### src/rtl/uart_tx.sv
// -----------------------------------------------------------------------------
// uart_tx
//
// Serial UART transmitter. A word presented with Data_valid while idle is sent
// as: start bit (0), Data_width data bits LSB first, optional parity bit, one
// stop bit (1). Every bit is held for N clocks, where N is the prescale value
// captured when the word was accepted (0 is treated as 1), so this side runs
// on the same oversampling clock and prescale setting as its receiving peer.
//
// Ports
//   CLK         in   clock, everything on the rising edge
//   RST         in   synchronous active-low reset
//   P_DATA      in   word to transmit
//   Data_valid  in   request strobe, only honoured while busy = 0
//   prescale    in   clocks per bit (1..63, 0 behaves as 1)
//   PAR_EN      in   1 = append a parity bit after the data
//   PAR_TYP     in   0 = even parity, 1 = odd parity
//   TX_OUT      out  serial line, idles high (registered)
//   busy        out  high from the first start-bit cycle to the last
//                    stop-bit cycle (registered)
// -----------------------------------------------------------------------------
module uart_tx #(
    parameter int Data_width = 8
) (
    input  logic                  CLK,
    input  logic                  RST,
    input  logic [Data_width-1:0] P_DATA,
    input  logic                  Data_valid,
    input  logic [5:0]            prescale,
    input  logic                  PAR_EN,
    input  logic                  PAR_TYP,
    output logic                  TX_OUT,
    output logic                  busy
);

    localparam int BCW = (Data_width > 1) ? $clog2(Data_width) : 1;
    localparam logic [BCW-1:0] LAST_BIT = BCW'(Data_width - 1);

    typedef enum logic [2:0] {
        IDLE   = 3'd0,
        START  = 3'd1,
        DATA   = 3'd2,
        PARITY = 3'd3,
        STOP   = 3'd4
    } state_e;

    state_e                state_q,    state_d;
    logic [Data_width-1:0] shift_q,    shift_d;
    logic [5:0]            presc_q,    presc_d;
    logic                  par_en_q,   par_en_d;
    logic                  par_bit_q,  par_bit_d;
    logic [5:0]            edge_cnt_q, edge_cnt_d;
    logic [BCW-1:0]        bit_cnt_q,  bit_cnt_d;
    logic                  tx_q,       tx_d;
    logic                  busy_q,     busy_d;

    logic [5:0]            n_last_s;
    logic                  bit_done_s;

    // Last edge-counter value of a bit period; a captured prescale of 0
    // behaves like 1, so both give a one-cycle bit.
    assign n_last_s   = (presc_q == 6'd0) ? 6'd0 : (presc_q - 6'd1);
    assign bit_done_s = (edge_cnt_q == n_last_s);

    // Next-state and datapath update: frame sequencing, bit timing, shifting.
    always_comb begin
        state_d    = state_q;
        shift_d    = shift_q;
        presc_d    = presc_q;
        par_en_d   = par_en_q;
        par_bit_d  = par_bit_q;
        edge_cnt_d = edge_cnt_q;
        bit_cnt_d  = bit_cnt_q;

        case (state_q)
            IDLE: begin
                edge_cnt_d = 6'd0;
                bit_cnt_d  = '0;
                if (Data_valid) begin
                    // Everything the frame depends on is frozen here, so
                    // later input changes cannot disturb the frame.
                    shift_d   = P_DATA;
                    presc_d   = prescale;
                    par_en_d  = PAR_EN;
                    par_bit_d = (^P_DATA) ^ PAR_TYP;
                    state_d   = START;
                end else begin
                    state_d   = IDLE;
                end
            end
            START: begin
                if (bit_done_s) begin
                    edge_cnt_d = 6'd0;
                    state_d    = DATA;
                end else begin
                    edge_cnt_d = edge_cnt_q + 6'd1;
                end
            end
            DATA: begin
                if (bit_done_s) begin
                    edge_cnt_d = 6'd0;
                    shift_d    = shift_q >> 1;
                    if (bit_cnt_q == LAST_BIT) begin
                        bit_cnt_d = '0;
                        state_d   = par_en_q ? PARITY : STOP;
                    end else begin
                        bit_cnt_d = bit_cnt_q + BCW'(1);
                    end
                end else begin
                    edge_cnt_d = edge_cnt_q + 6'd1;
                end
            end
            PARITY: begin
                if (bit_done_s) begin
                    edge_cnt_d = 6'd0;
                    state_d    = STOP;
                end else begin
                    edge_cnt_d = edge_cnt_q + 6'd1;
                end
            end
            STOP: begin
                if (bit_done_s) begin
                    edge_cnt_d = 6'd0;
                    state_d    = IDLE;
                end else begin
                    edge_cnt_d = edge_cnt_q + 6'd1;
                end
            end
            default: begin
                state_d    = IDLE;
                edge_cnt_d = 6'd0;
                bit_cnt_d  = '0;
            end
        endcase
    end

    // Output decode from the upcoming state, so the registered line and busy
    // flag change on the same edge as the state itself.
    always_comb begin
        tx_d   = 1'b1;
        busy_d = 1'b0;
        case (state_d)
            IDLE: begin
                tx_d   = 1'b1;
                busy_d = 1'b0;
            end
            START: begin
                tx_d   = 1'b0;
                busy_d = 1'b1;
            end
            DATA: begin
                tx_d   = shift_d[0];
                busy_d = 1'b1;
            end
            PARITY: begin
                tx_d   = par_bit_d;
                busy_d = 1'b1;
            end
            STOP: begin
                tx_d   = 1'b1;
                busy_d = 1'b1;
            end
            default: begin
                tx_d   = 1'b1;
                busy_d = 1'b0;
            end
        endcase
    end

    // State, datapath and output registers with synchronous active-low reset.
    always_ff @(posedge CLK) begin
        if (!RST) begin
            state_q    <= IDLE;
            shift_q    <= '0;
            presc_q    <= 6'd0;
            par_en_q   <= 1'b0;
            par_bit_q  <= 1'b0;
            edge_cnt_q <= 6'd0;
            bit_cnt_q  <= '0;
            tx_q       <= 1'b1;
            busy_q     <= 1'b0;
        end else begin
            state_q    <= state_d;
            shift_q    <= shift_d;
            presc_q    <= presc_d;
            par_en_q   <= par_en_d;
            par_bit_q  <= par_bit_d;
            edge_cnt_q <= edge_cnt_d;
            bit_cnt_q  <= bit_cnt_d;
            tx_q       <= tx_d;
            busy_q     <= busy_d;
        end
    end

    assign TX_OUT = tx_q;
    assign busy   = busy_q;

endmodule

### config.mk
export PLATFORM = asap7
export DESIGN_NAME = uart_tx
export DESIGN_NICKNAME = d
export VERILOG_FILES = /design/src/rtl/uart_tx.sv
export SDC_FILE = /design/constraint.sdc
export NUM_CORES = 1
export LEC_CHECK = 0
export BUFFER_PORTS_ARGS = -buffer_cell BUFx2_ASAP7_75t_R
export CAP_MARGIN = 25
export CORE_MARGIN = 0.5
export CORE_UTILIZATION = 60
export CORNER = BC
export DETAILED_ROUTE_END_ITERATION = 7
export GPL_ROUTABILITY_DRIVEN = 0
export GPL_TIMING_DRIVEN = 0
export PLACE_DENSITY = 0.83
export SLEW_MARGIN = 20
export SYNTH_ARGS = -nofsm -noshare
export SYNTH_HDL_FRONTEND = slang
export SYNTH_SLANG_ARGS = --single-unit
### constraint.sdc
# times in ps, capacitances in fF
create_clock -name CLK -period 499 [get_ports CLK]
set_input_delay 49.9 -clock CLK [delete_from_list [all_inputs] [get_ports CLK]]
set_output_delay 49.9 -clock CLK [all_outputs]
set_load 2 [all_outputs]
==> results of run 1 <==
## registers in the layout (all words and copies together) (netlist names)
name and flops:
state_q 3, TX_OUT 1, presc_q 6, busy 1, par_bit_q 1, shift_q 8
edge_cnt_q 6, bit_cnt_q 3, par_en_q 1
## how the worst max path moves through the flow
stage                                        from                 to  slack [ps]
after global placement    presc_q[1]$_SDFFE_PN0P_  TX_OUT$_SDFF_PN1_         223
after detailed placement  presc_q[1]$_SDFFE_PN0P_  TX_OUT$_SDFF_PN1_         219
final                     presc_q[1]$_SDFFE_PN0P_  TX_OUT$_SDFF_PN1_         221
after CTS                 presc_q[1]$_SDFFE_PN0P_  TX_OUT$_SDFF_PN1_         222
after floorplan           presc_q[1]$_SDFFE_PN0P_  TX_OUT$_SDFF_PN1_         232
after global routing      presc_q[1]$_SDFFE_PN0P_  TX_OUT$_SDFF_PN1_         214
## kinds of logic after synthesis
group,after synthesis,share of synthesized area [%]
simple gates,76,28.4
compound gates,52,23.3
flops,30,33.8
buf+inv,30,6.37
xor+xnor,13,8.07
## power groups by stage
stage / Combinational, W / Sequential, W / Clock [W]
detailed placement: 0.0000938 / 0.000115 / 0
global route: 0.0000982 / 0.000112 / 0.0000506
CTS: 0.0000942 / 0.000111 / 0.0000485
global placement: 0.0000922 / 0.000114 / 0
finish: 0.0000944 / 0.000111 / 0.0000479
floorplan: 0.0000819 / 0.000114 / 0
## cells in the mapped netlist
master,instances
BUFx6f,1
OR3x1,4
AND3x1,14
OR5x2,1
NAND3x1,1
AOI21x1,2
AO221x1,5
OA211x2,11
AO32x1,2
NOR3x1,1
OAI21x1,4
OA21x2,8
OA33x2,1
DFFHQNx1,30
AND4x2,1
OR4x1,2
NOR2x1,12
AND2x4,6
INVx1,21
AO21x1,15
OR3x4,1
XOR2x2,6
OA31x2,1
AND4x1,4
BUFx2,8
AND2x2,11
AOI211x1,2
NAND2x1,10
XNOR2x2,7
OR2x2,8
AO211x2,1
## per-stage QoR
stage                     util, %  hold slack (ps)  cells  setup slack, ps  cell area, sq um
final                        69.6             32.5    276              221              29.2
after global routing         69.6             30.1    276              214              29.2
after CTS                    69.6             31.7    276              222              29.2
after detailed placement     68.4             48.2    269              219              28.7
after global placement       68.4             47.0    269              223              28.7
after floorplan                 -             45.3    201              232              25.9
## critical path, cell delays in order (launching register included)
cell      delay (ps)
DFFHQNx1          54
AND4x2            38
OA21x2            20
NOR3x1            11
OR5x2             49
OA211x2           29
AOI211x1          22
AO211x2           25
OA31x2            20
## layout make-up
class / instances / area (sq um)
inverter: 21 / 0.919
buffer: 9 / 0.729
timing repair buffer: 20 / 1.46
tap: 48 / 1.40
fill: 208 / 12.8
clock buffer: 7 / 0.510
multi-input combinational: 141 / 15.5
sequential: 30 / 8.75
## per-layer routing
metal | up-vias | share of wire [%]
M3 | 71 | 51
M1 | 747 | -
M5 | 2 | 3.2
M4 | 15 | 5.6
M6 | 0 | 0
M2 | 965 | 40
M7 | - | 0
==> out/metrics.csv, run 1 <==
stage;metric;value;unit
drt;route.m4.wl;23;um
drt;vias;1800;
timing;slew_viol_final;0;
logic_synthesis;syn_nets;220;
grt;grt-ovfl-total;0;
grt;grt_use_m3;20.1;%
timing;setup_tns;0;ps
worst_setup_path;cp.required;529;ps
clock_tree;ctsResizeCount;0;
pwr;pwr-share-clk;18.9;%
floorplanning;rows;24;
logic_synthesis;netlist_area;25.9;sq um
floorplanning;die_area;57.2;sq um
floorplanning;die_x;7.56;um
grt;grt_max_degree;11;
timing;period_share;55.6;%
finish;final_cell_mix;35 x BUFx2, 30 x DFFHQNx1, 21 x INVx1, 15 x AO21x1, 14 x AND3x1;
logic_synthesis;synth_cell_types;31;
drt;drt-initial-drc-count;39;
drt;wl_per_cell;1.49;um
timing;worstMarginPinSlew;44.1;ps
min_path;hold_class;input pin to register;
clock_tree;clk_path_buf_depth;2;
clock_tree;cts_max_level;2;
logic_synthesis;synth_top_area_cell;DFFHQNx1;
floorplanning;io_pins;21;
pwr;p_switching;0.0000821;W
finish;final_common_cell;BUFx2;
drt;wirelength;412;um
drt;via_per_inst;6.52;
worst_setup_path;end_kind;register;
pwr;power_density;8670;mW/mm^2
logic_synthesis;ys_seq_area_share;33.8;%
timing;fin_skew;2.68;ps
drt;wl_m2;163;um
drt;ant_nets;0;
clock_tree;cts_sinks;30;
timing;hold_viol;0;
grt;gr-usage-m4;2.98;%
grt;busiest_layer;M2;
clock_tree;cts_setup_buffers;0;
min_path;hold_depth;2;
job;cap_violations;0;
min_path;min_to;presc_q[3]$_SDFFE_PN0P_;
finish;area_growth;13.0;%
worst_setup_path;worstPathMaxFanout;7;
timing;grt_setup_unrepaired;false;
drt;dr_wl_m3;211;um
worst_setup_path;ff2ff_setup_slack;221;ps
drt;route.detailed.drc;0;
pwr;pwr-share-seq;43.8;%
grt;use_m2;20.5;%
logic_synthesis;yosys_warnings;1;
clock_tree;clkTransAtPathRegs;19;ps
placed_design;portBuffers;20;
timing;relSlewSlack;86.2;%
placed_design;hpwlAfterDp;327;um
clock_tree;numCtsBuffers;5;
worst_setup_path;path_class;register to register;
pwr;swShare;32.4;%
logic_synthesis;synth.avg_cell_area;0.129;sq um
floorplanning;fp.dieH;7.56;um
clock_tree;cts_tree;done;
logic_synthesis;yosys-top-cells-area;DFFHQNx1 34%, AO21x1 5.1%, OA211x2 5.0%, AND3x1 4.7%, XNOR2x2 4.3%;
finish;antenna_cells_inserted;0;
logic_synthesis;postSynthCellCount;201;
pwr;p_int;0.000171;W
logic_synthesis;ys_seq_elements;30;
timing;max_freq;3600;MHz
clock_tree;hold_buffers;0;
grt;grt_use_total;9.69;%
run_status;status;finished clean;
clock_tree;cts-root-buf;BUFx2;
worst_setup_path;crit_path_start_kind;register;
pwr;ir_drop;1520;uV
worst_setup_path;timing.rr.start;presc_q[1]$_SDFFE_PN0P_;
drt;drtPass1Iterations;4;
worst_setup_path;rr_endpoint;TX_OUT$_SDFF_PN1_;
floorplanning;initial_core_util;61.6;%
grt;grt_pass1_vias;1770;
timing;finalSetupViolCount;0;
pwr;totalPowerFinal;0.000253;W
grt;grt_pass1_wl;710;um
worst_setup_path;reg2regPathDepth;8;
worst_setup_path;arrival;307;ps
pwr;p_leak;19.0;nW
min_path;hold_start;prescale[3];
clock_tree;insertion_delay;36;ps
pwr;power_frac_comb;37.3;%
finish;layout.nets;247;
timing;period_needed;278;ps
floorplanning;fp.coreArea;42.0;sq um
logic_synthesis;synth_top_area_share;33.8;%
finish;drive_above_1_share;43.4;%
No activity file was read; power rests on OpenSTA's default activity.
==> inputs of run 2 (changes only) <==
--- a/config.mk
+++ b/config.mk
@@ -5,6 +5,7 @@
 export SDC_FILE = /design/constraint.sdc
 export NUM_CORES = 1
 export LEC_CHECK = 0
+export ABC_AREA = 1
 export BUFFER_PORTS_ARGS = -buffer_cell BUFx2_ASAP7_75t_R
 export CAP_MARGIN = 25
 export CORE_MARGIN = 0.5
@@ -13,7 +14,7 @@
 export DETAILED_ROUTE_END_ITERATION = 7
 export GPL_ROUTABILITY_DRIVEN = 0
 export GPL_TIMING_DRIVEN = 0
-export PLACE_DENSITY = 0.83
+export PLACE_DENSITY = 0.82
 export SLEW_MARGIN = 20
 export SYNTH_ARGS = -nofsm -noshare
 export SYNTH_HDL_FRONTEND = slang
==> constraint.sdc (replaced) <==
# times in ps, capacitances in fF
create_clock -name CLK -period 290 [get_ports CLK]
set_input_delay 29 -clock CLK [delete_from_list [all_inputs] [get_ports CLK]]
set_output_delay 29 -clock CLK [all_outputs]
set_load 2 [all_outputs]
==> out/metrics.csv, run 2 <==
stage;metric;value;unit
finish;final_cell_mix;38 x INVx1, 30 x DFFHQNx1, 27 x BUFx2, 18 x AOI21x1, 18 x NAND2x1;
worst_setup_path;path_class;register to register;
finish;layout.nets;283;
finish;antenna_cells_inserted;0;
logic_synthesis;synth_cell_types;31;
logic_synthesis;async_reset_ff_share;0;%
floorplanning;fp.dieH;8.14;um
pwr;power_density;28500;mW/mm^2
timing;max_freq;3930;MHz
drt;drt-initial-drc-count;31;
logic_synthesis;ys_seq_area_share;28.6;%
timing;period_share;87.7;%
logic_synthesis;synth_top_area_share;28.6;%
finish;top_regs;shift_q (8), edge_cnt_q (6), presc_q (6);
clock_tree;cts-root-buf;BUFx2;
grt;grt_pass1_wl;766;um
logic_synthesis;syn_nets;257;
timing;hold_viol;0;
clock_tree;hold_buffers;0;
timing;period_needed;254;ps
timing;finalSetupViolCount;0;
grt;grt-ovfl-total;0;
pwr;p_int;0.000533;W
min_path;min_to;presc_q[5]$_SDFFE_PN0P_;
grt;grt_use_total;9.08;%
pwr;p_leak;21.8;nW
clock_tree;cts_sinks;30;
logic_synthesis;yosys-top-cells-area;DFFHQNx1 29%, XOR2x2 7.4%, AOI21x1 6.9%, INVx1 5.4%, OAI21x1 5.3%;
worst_setup_path;crit_path_start_kind;register;
timing;fin_skew;3.08;ps
drt;route.detailed.drc;0;
min_path;hold_class;input pin to register;
placed_design;hpwlAfterDp;352;um
logic_synthesis;synth_common_cells;38 x INVx1, 30 x DFFHQNx1, 18 x AOI21x1, 18 x NAND2x1;
clock_tree;insertion_delay;37;ps
floorplanning;io_pins;21;
drt;wirelength;438;um
worst_setup_path;timing.rr.start;presc_q[1]$_SDFFE_PN0P_;
worst_setup_path;arrival;280;ps
worst_setup_path;reg2regPathDepth;10;
clock_tree;cts_tree;done;
worst_setup_path;ff2ff_setup_slack;36;ps
logic_synthesis;synth.avg_cell_area;0.128;sq um
pwr;p_switching;0.000445;W
finish;stdcell_area;34.4;sq um
clock_tree;numCtsBuffers;5;
finish;final_core_util;69.2;%
worst_setup_path;cp.required;316;ps
drt;drtPass1Iterations;2;
clock_tree;cts_setup_buffers;0;
pwr;pwr-share-clk;13.3;%
finish;drive_above_1_share;38.1;%
job;cap_violations;0;
grt;grt_max_degree;11;
timing;relSlewSlack;70.9;%
finish;regMostFlops;shift_q;
clock_tree;cts_max_level;2;
timing;whs;4.01;ps
placed_design;portBuffers;19;
drt;wl_per_cell;1.38;um
min_path;hold_start;prescale[5];
timing;worstMarginPinSlew;93.0;ps
pwr;totalPowerFinal;0.000979;W
drt;via_per_inst;6.04;
grt;grt_pass1_vias;1841;
clock_tree;clkTransAtPathRegs;23;ps
timing;slew_viol_final;0;
clock_tree;clk_path_buf_depth;2;
logic_synthesis;yosysMostFrequentCell;INVx1;
pwr;swShare;45.5;%
logic_synthesis;ys_seq_elements;30;
timing;setup_tns;0;ps
floorplanning;fp.coreArea;49.7;sq um
logic_synthesis;synth_top_area_cell;DFFHQNx1;
floorplanning;die_area;66.2;sq um
clock_tree;ctsResizeCount;0;
placed_design;dpl_cell_area;33.4;sq um
drt;ant_nets;0;
pwr;power_frac_comb;60.3;%
logic_synthesis;netlist_area;30.5;sq um
floorplanning;die_x;8.14;um
pwr;pwr-share-seq;26.3;%
floorplanning;rows;26;
logic_synthesis;yosys_warnings;1;
logic_synthesis;postSynthCellCount;238;
finish;largest_reg_flops;8;
run_status;status;finished clean;
min_path;hold_depth;2;
worst_setup_path;end_kind;register;
pwr;ir_drop;6670;uV
finish;final_common_cell;INVx1;
worst_setup_path;worstPathMaxFanout;7;
drt;vias;1916;
logic_synthesis;synth-main-ff-cell;DFFHQNx1;
worst_setup_path;rr_endpoint;shift_q[3]$_SDFFE_PN0P_;
finish;area_growth;12.5;%
timing;grt_setup_unrepaired;false;
floorplanning;initial_core_util;61.5;%
-- run 2: cell families (layout without fill, tap and decap cells) --
family | after synthesis | count (layout) | share of synthesized area, %
and+or+nand+nor | 81 | 81 | 30.5
AOI/OAI and AO/OA | 61 | 61 | 22.6
buffers and inverters | 45 | 72 | 7.06
DFF | 30 | 30 | 28.6
xor gates and xnor gates | 21 | 21 | 11.2
-- run 2: through the flow --
| step | setup WS (ps) | cells |
|---|---|---|
| global placement | 38.3 | 309 |
| floorplan | 50.5 | 238 |
| global route | 28.3 | 317 |
| CTS | 36.7 | 317 |
| finish | 35.8 | 317 |
| detailed placement | 37.4 | 309 |
-- run 2: worst max-delay path by stage --
| stage | endpoint | from | cells after the start | slack (ps) |
|---|---|---|---|---|
| after floorplan | bit_cnt_q[2]$_SDFFE_PN0P_ | presc_q[1]$_SDFFE_PN0P_ | 11 | 51 |
| after global placement | bit_cnt_q[2]$_SDFFE_PN0P_ | presc_q[1]$_SDFFE_PN0P_ | 11 | 38 |
| after detailed placement | bit_cnt_q[2]$_SDFFE_PN0P_ | presc_q[1]$_SDFFE_PN0P_ | 11 | 37 |
| after CTS | shift_q[3]$_SDFFE_PN0P_ | presc_q[1]$_SDFFE_PN0P_ | 10 | 37 |
| after global routing | shift_q[3]$_SDFFE_PN0P_ | presc_q[1]$_SDFFE_PN0P_ | 10 | 28 |
| final | shift_q[3]$_SDFFE_PN0P_ | presc_q[1]$_SDFFE_PN0P_ | 10 | 36 |
-- run 2: final cells by class --
class / count / area [sq um]
multi-input combinational: 163 / 19.6
fill: 277 / 15.3
sequential: 30 / 8.75
inverter: 41 / 1.85
tap: 52 / 1.52
timing repair buffer: 19 / 1.39
clock buffer: 7 / 0.831
buffer: 4 / 0.306
clock inverter: 1 / 0.0729
-- run 2: power by group through the flow --
stage          Clock [W]  Combinational, W  Sequential (W)
2_1_floorplan          0          0.000544        0.000261
5_1_grt         0.000136          0.000614        0.000261
3_3_place_gp           0          0.000586        0.000264
6_report        0.000131          0.000590        0.000258
4_1_cts         0.000132          0.000593        0.000258
3_5_place_dp           0          0.000591        0.000265
-- run 2: per-layer routing --
metal  part of all wire, %  wire length [um]  vias to the layer above  global-route usage (%)
M3                      51               225                       59                    18.1
M7                       0                 0                        -                       0
M6                       0                 0                        0                       0
M4                     4.6                20                       15                    2.69
M2                      42               183                     1032                    20.8
M5                     2.1                 9                        0                    2.43
M1                       -                 -                      810                       -
-- run 2: critical path: stages, from the launching register on --
cell,delay (ps)
DFFHQNx1,53
NAND2x2,28
NOR2x2,22
AOI21x1,21
XOR2x1,13
NAND2x2,14
NOR2x2,16
NAND3x1,26
AND2x4,23
NAND2x1,10
AOI21x1,9
==> inputs of run 3 (changes only) <==
--- a/config.mk
+++ b/config.mk
@@ -15,6 +15,7 @@
 export GPL_ROUTABILITY_DRIVEN = 0
 export GPL_TIMING_DRIVEN = 0
 export PLACE_DENSITY = 0.82
+export REMOVE_ABC_BUFFERS = 1
 export SLEW_MARGIN = 20
 export SYNTH_ARGS = -nofsm -noshare
 export SYNTH_HDL_FRONTEND = slang
==> out/metrics.csv, run 3 (synthesis gave the netlist of run 2 again) <==
stage;metric;value;unit
run_status;status;finished clean;
drt;vias;1905;
finish;antenna_cells_inserted;0;
placed_design;dp.cells;306;
drt;route.detailed.drc;0;
min_path;hold_class;input pin to register;
floorplanning;fp.coreArea;49.7;sq um
timing;hold_viol;0;
clock_tree;clk_path_buf_depth;2;
grt;grt-ovfl-total;0;
placed_design;hpwlAfterDp;359;um
finish;stdcell_area;34.0;sq um
finish;regMostFlops;shift_q;
clock_tree;cts-root-buf;BUFx2;
timing;relSlewSlack;60.1;%
worst_setup_path;arrival;282;ps
drt;wl_per_cell;1.42;um
grt;grt_pass1_wl;778;um
clock_tree;cts_max_level;2;
floorplanning;initial_core_util;61.5;%
job;cap_violations;0;
floorplanning;rows;26;
floorplanning;io_pins;21;
placed_design;portBuffers;20;
worst_setup_path;reg2regPathDepth;10;
floorplanning;die_x;8.14;um
clock_tree;hold_buffers;0;
drt;via_per_inst;6.09;
timing;finalSetupViolCount;0;
pwr;pwr-share-seq;26.5;%
worst_setup_path;cp-startpoint;presc_q[1]$_SDFFE_PN0P_;
drt;drtPass1Iterations;2;
floorplanning;fp.dieH;8.14;um
worst_setup_path;crit_path_start_kind;register;
pwr;swShare;45.4;%
worst_setup_path;path_class;register to register;
finish;largest_reg_flops;8;
worst_setup_path;cp.required;317;ps
timing;grt_setup_unrepaired;false;
grt;grt_use_total;9.23;%
finish;final_core_util;68.6;%
clock_tree;numCtsBuffers;5;
finish;instances_no_fill;313;
finish;layout.nets;280;
pwr;p_leak;21.6;nW
worst_setup_path;rr_endpoint;shift_q[7]$_SDFFE_PN0P_;
min_path;hold_depth;2;
clock_tree;cts_tree;done;
grt;grt_pass1_vias;1927;
drt;wl_m2;162;um
pwr;ir_drop;4760;uV
finish;final_common_cell;INVx1;
clock_tree;insertion_delay;37;ps
finish;drive_above_1_share;37.2;%
timing;period_share;88.0;%
pwr;power_frac_comb;60.7;%
drt;wirelength;445;um
pwr;p_switching;0.000441;W
timing;slew_viol_final;0;
drt;ant_nets;0;
clock_tree;clkTransAtPathRegs;22;ps
pwr;p_int;0.000530;W
drt;drt-initial-drc-count;27;
worst_setup_path;end_kind;register;
finish;final_cell_mix;38 x INVx1, 30 x DFFHQNx1, 25 x BUFx2, 18 x AOI21x1, 18 x NAND2x1;
floorplanning;die_area;66.2;sq um
worst_setup_path;ff2ff_setup_slack;35;ps
timing;fin_skew;3.16;ps
timing;max_freq;3920;MHz
pwr;power_density;28500;mW/mm^2
worst_setup_path;endpoint;shift_q[7]$_SDFFE_PN0P_;
worst_setup_path;worstPathMaxFanout;7;
timing;period_needed;255;ps
timing;worstMarginPinSlew;128;ps
timing;setup_tns;0;ps
clock_tree;ctsResizeCount;0;
clock_tree;cts_sinks;30;
pwr;pwr-share-clk;12.8;%
placed_design;dpl_cell_area;33.2;sq um
finish;top_regs;shift_q (8), edge_cnt_q (6), presc_q (6);
clock_tree;cts_setup_buffers;0;
worst_setup_path;timing.rr.start;presc_q[1]$_SDFFE_PN0P_;
grt;grt_max_degree;18;
finish;area_growth;11.5;%
drt;route.m4.wl;22;um
drt;dr_wl_m3;250;um
==> run 3: worst min-delay path by stage <==
| stage | start | endpoint |
|---|---|---|
| finish | prescale[3] | presc_q[3]$_SDFFE_PN0P_ |
| global placement | prescale[5] | presc_q[5]$_SDFFE_PN0P_ |
| global route | prescale[5] | presc_q[5]$_SDFFE_PN0P_ |
| detailed placement | prescale[5] | presc_q[5]$_SDFFE_PN0P_ |
| floorplan | RST | state_q[2]$_SDFF_PN0_ |
| CTS | prescale[3] | presc_q[3]$_SDFFE_PN0P_ |
==> run 3: cell type report <==
| type | instances | area, sq um |
|---|---|---|
| multi-input combinational | 163 | 19.6 |
| fill | 274 | 15.6 |
| sequential | 30 | 8.75 |
| inverter | 41 | 1.85 |
| tap | 52 | 1.52 |
| timing repair buffer | 20 | 1.46 |
| clock buffer | 7 | 0.831 |
==> run 3: worst max-delay path: stages, from the launching register on <==
cell	delay, ps
DFFHQNx1	53
NAND2x2	28
NOR2x2	22
NAND2x1	19
NAND3x1	14
NAND2x2	13
NOR3x2	20
NAND3x1	25
AND2x4	23
AOI22x1	12
NOR2x2	10
==> run 3: per-stage QoR <==
step / total power, W / worst slack [ps] / hold WS, ps
final: 0.000971 / 34.8 / 4.68
after global routing: 0.00100 / 24.0 / 2.75
after CTS: 0.000975 / 36.7 / 4.21
after detailed placement: 0.000856 / 36.6 / 46.1
after global placement: 0.000847 / 37.7 / 46.0
after floorplan: 0.000800 / 50.5 / 27.9
==> run 3: routing by layer <==
metal | vias up | part of all wire [%] | global-route usage (%)
M1 | 804 | - | -
M2 | 1023 | 36 | 18.9
M3 | 61 | 56 | 20.4
M4 | 17 | 4.9 | 2.26
M5 | 0 | 2.2 | 2.82
M6 | 0 | 0 | 0
M7 | - | 0 | 0
==> run 3: power groups by stage <==
stage	Sequential (W)	Clock (W)	Combinational, W
floorplan	0.000261	0	0.000538
global placement	0.000264	0	0.000583
detailed placement	0.000265	0	0.000591
CTS	0.000258	0.000125	0.000592
global route	0.000260	0.000129	0.000615
finish	0.000257	0.000124	0.000589
